--- src/rtl/fetch_queue_pkg.sv ---
// ---------------------------------------------------------------------------
// fetch_queue_pkg
// Shared definitions for the fetch / decode boundary: default datapath width,
// the canonical NOP encoding, and width helpers for queue pointers and
// occupancy counters. The fetcher and decoder import this package as well.
// ---------------------------------------------------------------------------
package fetch_queue_pkg;

  localparam int XLEN_DEFAULT = 32;

  // addi x0, x0, 0
  localparam logic [31:0] INST_NOP = 32'h0000_0013;

  // Pointer width for a power-of-two queue; never narrower than one bit.
  function automatic int ptr_width(input int depth);
    return (depth > 1) ? $clog2(depth) : 1;
  endfunction

  // Counter width: must hold the value DEPTH itself, hence the extra bit.
  function automatic int cnt_width(input int depth);
    return $clog2(depth) + 1;
  endfunction

endpackage

--- src/rtl/fetch_queue.sv ---
// ---------------------------------------------------------------------------
// fetch_queue
// Decode-side receiver for the fetch stage. Accepts (pc, inst) pairs into a
// small in-order FIFO and presents the oldest entry to the decoder. full_ is
// the backpressure signal to the fetcher. A flush (branch misprediction)
// discards every stored entry and the entry offered in the same cycle.
//
// Optional build macro: FETCH_QUEUE_BYPASS_EN
//   When defined, an empty queue forwards the offered entry combinationally
//   to the outputs; if the decoder consumes it in that cycle it is never
//   written to storage.
//
// Ports:
//   _clk     clock, posedge
//   _reset   asynchronous active-high reset
//   _pc      pc offered by the fetcher          [XLEN]
//   _inst    instruction offered by the fetcher [XLEN]
//   _valid   fetcher offers _pc/_inst this cycle
//   _flush   misprediction: drop everything
//   _deq     decoder consumes the head entry
//   pc_      head entry pc (0 when empty)
//   inst_    head entry instruction (NOP when empty)
//   valid_   head entry present
//   full_    count_ == DEPTH
//   count_   number of occupied entries         [clog2(DEPTH)+1]
// ---------------------------------------------------------------------------
module fetch_queue
  import fetch_queue_pkg::*;
#(
  parameter int DEPTH = 4,
  parameter int XLEN  = XLEN_DEFAULT
) (
  input  logic                          _clk,
  input  logic                          _reset,
  input  logic [XLEN-1:0]               _pc,
  input  logic [XLEN-1:0]               _inst,
  input  logic                          _valid,
  input  logic                          _flush,
  input  logic                          _deq,
  output logic [XLEN-1:0]               pc_,
  output logic [XLEN-1:0]               inst_,
  output logic                          valid_,
  output logic                          full_,
  output logic [cnt_width(DEPTH)-1:0]   count_
);

  localparam int PTR_W = ptr_width(DEPTH);
  localparam int CNT_W = cnt_width(DEPTH);

  logic [2*XLEN-1:0] mem [DEPTH];
  logic [PTR_W-1:0]  rd_ptr;
  logic [PTR_W-1:0]  wr_ptr;

  logic              q_valid;
  logic              byp_consume;
  logic              enq;
  logic              deq;
  logic [XLEN-1:0]   head_pc;
  logic [XLEN-1:0]   head_inst;

  assign q_valid = (count_ != '0);
  assign full_   = (count_ == CNT_W'(DEPTH));

`ifdef FETCH_QUEUE_BYPASS_EN
  logic byp_hit;
  assign byp_hit     = !q_valid && _valid && !_flush;
  assign byp_consume = byp_hit && _deq;
`else
  assign byp_consume = 1'b0;
`endif

  // A bypassed-and-consumed entry never touches storage.
  assign enq = _valid && !full_ && !_flush && !byp_consume;
  assign deq = _deq && q_valid && !_flush;

  assign {head_pc, head_inst} = mem[rd_ptr];

  // ---- storage write (data, not reset) ----
  always_ff @(posedge _clk) begin
    if (enq) begin
      mem[wr_ptr] <= {_pc, _inst};
    end
  end

  // ---- pointer / occupancy update ----
  always_ff @(posedge _clk or posedge _reset) begin
    if (_reset) begin
      rd_ptr <= '0;
      wr_ptr <= '0;
      count_ <= '0;
    end else if (_flush) begin
      rd_ptr <= '0;
      wr_ptr <= '0;
      count_ <= '0;
    end else begin
      if (enq) begin
        wr_ptr <= wr_ptr + PTR_W'(1);
      end
      if (deq) begin
        rd_ptr <= rd_ptr + PTR_W'(1);
      end
      case ({enq, deq})
        2'b10:   count_ <= count_ + CNT_W'(1);
        2'b01:   count_ <= count_ - CNT_W'(1);
        default: count_ <= count_;
      endcase
    end
  end

  // ---- head presentation ----
  always_comb begin
    valid_ = q_valid;
    pc_    = q_valid ? head_pc : '0;
    inst_  = q_valid ? head_inst : XLEN'(INST_NOP);
`ifdef FETCH_QUEUE_BYPASS_EN
    if (byp_hit) begin
      valid_ = 1'b1;
      pc_    = _pc;
      inst_  = _inst;
    end
`endif
  end

endmodule

--- config.mk ---
export PLATFORM = asap7
export DESIGN_NAME = fetch_queue
export DESIGN_NICKNAME = d
export VERILOG_FILES = /design/src/rtl/fetch_queue_pkg.sv /design/src/rtl/fetch_queue.sv
export SDC_FILE = /design/constraint.sdc
export NUM_CORES = 1
export LEC_CHECK = 0
export ABC_AREA = 1
export ABC_CLOCK_PERIOD_IN_PS = 332
export BUFFER_PORTS_ARGS = -buffer_cell BUFx2_ASAP7_75t_R
export CAP_MARGIN = 20
export CORE_MARGIN = 1
export CORE_UTILIZATION = 59
export CORNER = TC
export DETAILED_ROUTE_END_ITERATION = 6
export GPL_TIMING_DRIVEN = 1
export PLACE_DENSITY = 0.8
export SLEW_MARGIN = 0
export SYNTH_ARGS = -nofsm -noshare
export SYNTH_HDL_FRONTEND = slang
export SYNTH_SLANG_ARGS = --single-unit
export TNS_END_PERCENT = 50
--- constraint.sdc ---
# times in ps, capacitances in fF
create_clock -name _clk -period 332 [get_ports _clk]
set_input_delay 0 -clock _clk [delete_from_list [all_inputs] [get_ports _clk]]
set_output_delay 0 -clock _clk [all_outputs]
set_load 5 [all_outputs]
==> run metrics, run 1 <==
Synth Area per Inst 0.138 um^2; antenna cell count 0; RSZ-0062 raised after global routing yes; part of the power in the clock network 15.7%; final hold slack 4.83 ps; Setup crit start count_[0]; core footprint 290 um^2; Slew Limit Fails 0; Final WS setup -7.32 ps; Longest Clk Path Bufs 3; routed wl M3 2.01 mm; max incr delay on CP 70 ps; via/cell ratio 7.11; post-synthesis simple-gate area fraction 14.3%; Reg-to-Reg End mem[3][29]; Detailed Routing Iterations Pass 1 4; Net Sw Frac 34.7%; Power Density 21200 nW/um^2; Reg clk slew, reported paths 16 ps; clk sink count 263; I/O Buffers 137; fin cells 1891; Worst Path Max Fanout 64; Wirelength per Cell 2.08 um; GRT overflow 0; Skew-Pair Late Insertion Delay 103 ps; share of layout cells above drive strength 1 45.4%; failing checks setup timing; max layer used M5; final WL 3.93 mm; Final Hold Vio Count 0; # IOs 138; crit path time final 339 ps; slowest CP cell DFFASRHQNx1; register area share after synthesis 44.6%; row count 63; Crit Path Category flop to flop; Adder-Cell Fraction of Synth Area 0%; die area 366 um^2; Slew HR 57.2%; reg-to-reg slack, setup -7 ps; Least-Margin Pin Slew 137 ps; worst hold path class primary input to flop; CTS tree done; vias after detailed routing 13400; largest net degree at the start of global routing 65; Worst IR Drop VDD 9.37 mV; Logic pwr share 45.9%; Critical Path AT 431 ps; WP buf/inv 3; final net count 1813; Layout area overhead 26.0%; Mapped Cells 1260; Ys Warns 1; Max Cap Viol 0; DP Wirelength 1.92 mm; compound-cell area share of the yosys netlist 32.8%; top area cells in the synthesized netlist DFFHQNx1, AO21x1, NOR2x1; worst reg2reg path depth 8; Syn Std Cell Area 173 um^2; static leakage 197 nW; CP cell instances NAND2x2 -> BUFx6f -> INVx2 -> AOI21x1 -> AND3x4 -> BUFx24 -> NOR2x1 -> AO21x2; H-tree depth 1; most common cell after layout, fill and taps aside BUFx2; drt first-iter violations 206; first-pass GRT wire length 5.84 mm; Total GRT Usage 11.9%; outcome finished, violations left; Clock Tree Root BUFx4; commonest non-fill, non-tap cells in the layout BUFx2, AO21x1, NOR2x1, DFFHQNx1, AO21x2; setup TNS -74.4 ps; xor/xnor share of the synthesized area 0%; cell-internal power 3.03 mW; Yosys top cell by area DFFHQNx1; Starting Density 59.7%; Final Skew 8.64 ps; global placer's final weighted congestion 0.523; CP delay by family, top simple AND/OR/NAND/NOR gates; start point of the worst min-delay path _deq; vias in the first global route 12200; Required @ worst endpoint 424 ps; drt drc 0; Routed Antenna Nets 0; crit path capture type flop; cts bufs inserted 31; die height 19.1 um; DIE WIDTH 19.1 um; Crit path depth 8; startpoint types flop; Final period util 102%; Yosys top cell area share 43.1%; Setup violations, final 33; sequential power share 38.3%; FF-to-FF Start count_[0]; Post-Place Cells 1452; wire length on M2 1.36 mm; worst setup path end mem[3][29]; Yosys cell types 24; Max Freq 2.95 GHz; M4 routed WL 433 um; Net Sw Power 1.61 mW; largest family of logic cells by synthesized area compound AO/OA/AOI/OAI gates; flop and latch count out of synthesis 263
[through the flow]
stage	setup WS (ps)	utilization (%)	power [mW]	area [um^2]
after CTS	-1.59	72.6	4.49	211
after detailed placement	24.7	61.4	3.60	178
after global routing	-18.0	75.2	4.76	218
after global placement	28.9	61.4	3.59	178
after floorplan	42.0	-	3.30	174
final	-7.32	75.2	4.63	218
[cell type report]
type | count | area [um^2]
Timing Repair inverter | 1 | 0.0583
Timing Repair Buffer | 550 | 46.6
Multi-Input combinational cell | 874 | 82.0
Inverter | 16 | 0.904
Tie cell | 7 | 0.306
Sequential cell | 263 | 77.3
Clock buffer | 53 | 7.38
Fill cell | 1238 | 72.0
Tap cell | 126 | 3.67
Clock inverter | 1 | 0.0729
[cell families after synthesis]
family	Yosys count
AO/OA/AOI/OAI	594
AND/OR/NAND/NOR	280
buffers and inverters	122
other	1
flip-flops	263
[power groups by stage]
stage | registers, mW | clock network, mW | logic (mW)
6_report | 1.78 | 0.729 | 2.13
5_1_grt | 1.79 | 0.761 | 2.21
4_1_cts | 1.77 | 0.729 | 1.99
3_5_place_dp | 1.80 | 0 | 1.80
3_3_place_gp | 1.80 | 0 | 1.79
2_1_floorplan | 1.78 | 0 | 1.52
[routing by layer]
| metal | up-vias | GRT usage, % |
|---|---|---|
| M1 | 5238 | - |
| M2 | 7171 | 27.0 |
| M3 | 909 | 25.8 |
| M4 | 128 | 2.31 |
| M5 | 0 | 2.39 |
| M6 | 0 | 0 |
| M7 | - | 0 |
[repair_timing]
action                                  in CTS  in global routing
hold buffers                               303                 60
resized for setup                           61                 49
endpoints found under the hold margin      270                 63
setup buffers                                4                 10
pin swaps                                    1                 28
endpoints found under the setup margin      64                108
gates cloned                                 3                  5
[tightest hold or removal path: cells and delay by family]
kind            cells  cell delay, ps
compound gates      1              12
simple gates        5              55
buf+inv             4              54
[sequential cells by signal, indices dropped and copies added, names as in the netlist]
name    cells
mem       256
wr_ptr      2
rd_ptr      2
count_      3
[cells in the mapped netlist]
cell         count
OA21x2          16
NAND2x2          1
AOI21x1         64
OAI22x1          1
DFFHQNx1       256
NAND3x1          1
AND3x2           3
INVx2            3
BUFx4f          10
AO21x2         168
BUFx6f           2
TIEHIx1          1
BUFx12f         26
AND3x4           1
AO21x1         335
OAI21x1         10
NAND2x1          8
DFFASRHQNx1      7
NOR2x1         264
AND2x2           1
INVx1           13
BUFx2           49
BUFx3           19
AND3x1           1
[how the worst min path moves through the flow]
| stage | endpoint | slack, ps | cells past startpoint |
|---|---|---|---|
| 6_report | count_[2] | 5 | 10 |
| 5_1_grt | mem[1][17] | 2 | 7 |
| 4_1_cts | mem[3][0] | -74 | 2 |
| 3_5_place_dp | count_[0] | 17 | 2 |
| 3_3_place_gp | count_[2] | 16 | 2 |
| 2_1_floorplan | count_[0] | -6 | 1 |
Note: power is estimated with default switching activity, not from simulation.
==> inputs of run 2 (changes only) <==
--- a/config.mk
+++ b/config.mk
@@ -14,6 +14,7 @@
 export CORNER = TC
 export DETAILED_ROUTE_END_ITERATION = 6
 export GPL_TIMING_DRIVEN = 1
+export HOLD_SLACK_MARGIN = 8.0
 export PLACE_DENSITY = 0.8
 export SLEW_MARGIN = 0
 export SYNTH_ARGS = -nofsm -noshare
==> run 2 against run 1 <==
The flow still finishes with violations (setup timing). Total power fell by 0.80%. Combinational power fell by 2%. Worst setup slack got worse by 11 ps. Cell count rose by 2.9%. Critical path depth did not move. Final area rose by 1.5%. Routed wire length rose by 3.2%. Register-to-register slack got worse by 11 ps. Die area did not move. Clock power barely moved. Critical path type unchanged. Largest power group unchanged. Highest routed layer unchanged.
==> run metrics, run 2 (same netlist as run 1, synthesis figures left out) <==
crit path time final 350 ps; register area 77.3 um^2; failing checks setup timing; row count 63; share of layout cells above drive strength 1 47.1%; CP cell instances NAND2x2 -> BUFx6f -> INVx2 -> AOI21x1 -> AND3x4 -> BUFx10 -> NOR2x2 -> AO21x2; Final Skew 8.60 ps; Slew Limit Fails 0; DIE WIDTH 19.1 um; die area 366 um^2; max FFs per register 256; Final WS setup -18.3 ps; vias after detailed routing 13700; most common cell after layout, fill and taps aside BUFx2; Reg clk slew, reported paths 16 ps; drt first-iter violations 238; first-pass GRT wire length 5.84 mm; vias in the first global route 12200; dpl cell area 178 um^2; H-tree depth 1; worst hold path class primary input to flop; cts bufs inserted 31; # IOs 138; Reg-to-Reg End mem[2][29]; Setup violations, final 56; drt drc 0; Longest Clk Path Bufs 3; I/O Buffers 137; DP Wirelength 1.92 mm; Starting Density 59.7%; final instance area 221 um^2; Least-Margin Pin Slew 173 ps; Slew HR 45.9%; Critical Path AT 442 ps; Worst IR Drop VDD 9.09 mV; slowest CP cell DFFASRHQNx1; crit path capture type flop; die height 19.1 um; Total GRT Usage 11.9%; Worst Path Max Fanout 64; max incr delay on CP 69 ps; WHS Path Cells 7; Skew-Pair Late Insertion Delay 103 ps; Final Hold Vio Count 0; Power, Total 4.60 mW; Detailed Routing Iterations Pass 1 4; via/cell ratio 7.05; Worst Hold End mem[2][53]; Top reg by flops mem; antenna cell count 0; start point of the worst min-delay path _pc[21]; FILL cells 1188; GRT overflow 0; final WL 4.05 mm; Crit Path Category flop to flop; biggest regs mem (256), count_ (3); Required @ worst endpoint 424 ps; worst reg2reg path depth 8; Max Cap Viol 0; reg-to-reg slack, setup -18 ps; Multi-input gate area 82.0 um^2; largest net degree at the start of global routing 65; final net count 1868; Wirelength per Cell 2.08 um; Routed Antenna Nets 0; CTS tree done; outcome finished, violations left; clk sink count 263; commonest non-fill, non-tap cells in the layout BUFx2, AO21x1, NOR2x1, DFFHQNx1, AO21x2; startpoint types flop; static leakage 198 nW; Final period util 106%; core footprint 290 um^2; Max Freq 2.85 GHz; Clock Tree Root BUFx4; Power Density 20800 nW/um^2; RSZ-0062 raised after global routing yes; Layout area overhead 27.8%; FF-to-FF Start count_[0]; global placer's final weighted congestion 0.523
[run 2: changes by cell type in the layout (fill, tap and decap cells not counted)]
cell,before,now
BUFx2,448,510
BUFx12f,10,6
BUFx3,80,78
BUFx6f,12,10
BUFx10,3,4
[run 2: cell type report]
type	count	share of cell area [%]
tie cells	7	0.138
flip-flops and latches	263	34.9
repair buffers	605	22.5
multi-input cells	874	37.0
inverters	16	0.408
well taps	126	1.66
repair inverters	1	0.0263
clock buffers	53	3.33
clock inverters	1	0.0329
[run 2: per-stage QoR]
step                util (%)  cells  TNS [ps]  worst slack (ps)  hold slack, ps
floorplan                  -   1266         0              42.0           -6.42
finish                  76.3   1946      -355             -18.3            10.5
detailed placement      61.4   1452         0              24.7            17.0
CTS                     72.6   1819     -1.59             -1.59           -75.1
global route            76.3   1946     -1006             -23.0            8.25
global placement        61.4   1452         0              28.9            16.5
[run 2: worst max-delay path, delay by kind of cell (launching register included)]
kind                   cells  cell delay (ps)
and+or+nand+nor            3               92
DFF                        1               69
buffers and inverters      3               62
AOI/OAI and AO/OA          2               60
[run 2: timing repair]
item / CTS / global route
hold buffers: 306 / 120
pin swaps: 1 / 38
hold endpoints to repair: 270 / 109
setup endpoints to repair: 64 / 111
gates cloned: 3 / 2
resized for setup: 61 / 45
setup buffers: 4 / 5
[run 2: worst max-delay path by stage]
| stage | end | cells past startpoint | start | slack, ps |
|---|---|---|---|---|
| after CTS | pc_[31] | 6 | rd_ptr[1] | -2 |
| after floorplan | mem[0][12] | 7 | count_[1] | 42 |
| after detailed placement | mem[0][25] | 6 | count_[0] | 25 |
| final | mem[2][29] | 8 | count_[0] | -18 |
| after global placement | mem[0][30] | 6 | count_[1] | 29 |
| after global routing | pc_[31] | 6 | rd_ptr[1] | -23 |
[run 2: layer usage]
| metal | vias to the layer above | GRT usage [%] | wire length, um |
|---|---|---|---|
| M7 | - | 0 | 0 |
| M6 | 0 | 0 | 0 |
| M5 | 0 | 2.38 | 130 |
| M4 | 136 | 2.38 | 433 |
| M3 | 940 | 26.3 | 2090 |
| M2 | 7288 | 26.5 | 1390 |
| M1 | 5348 | - | - |
[run 2: report_power, final]
group          switching [mW]  internal [mW]
Sequential              0.242           1.54
Clock                   0.328          0.400
Combinational            1.03           1.06
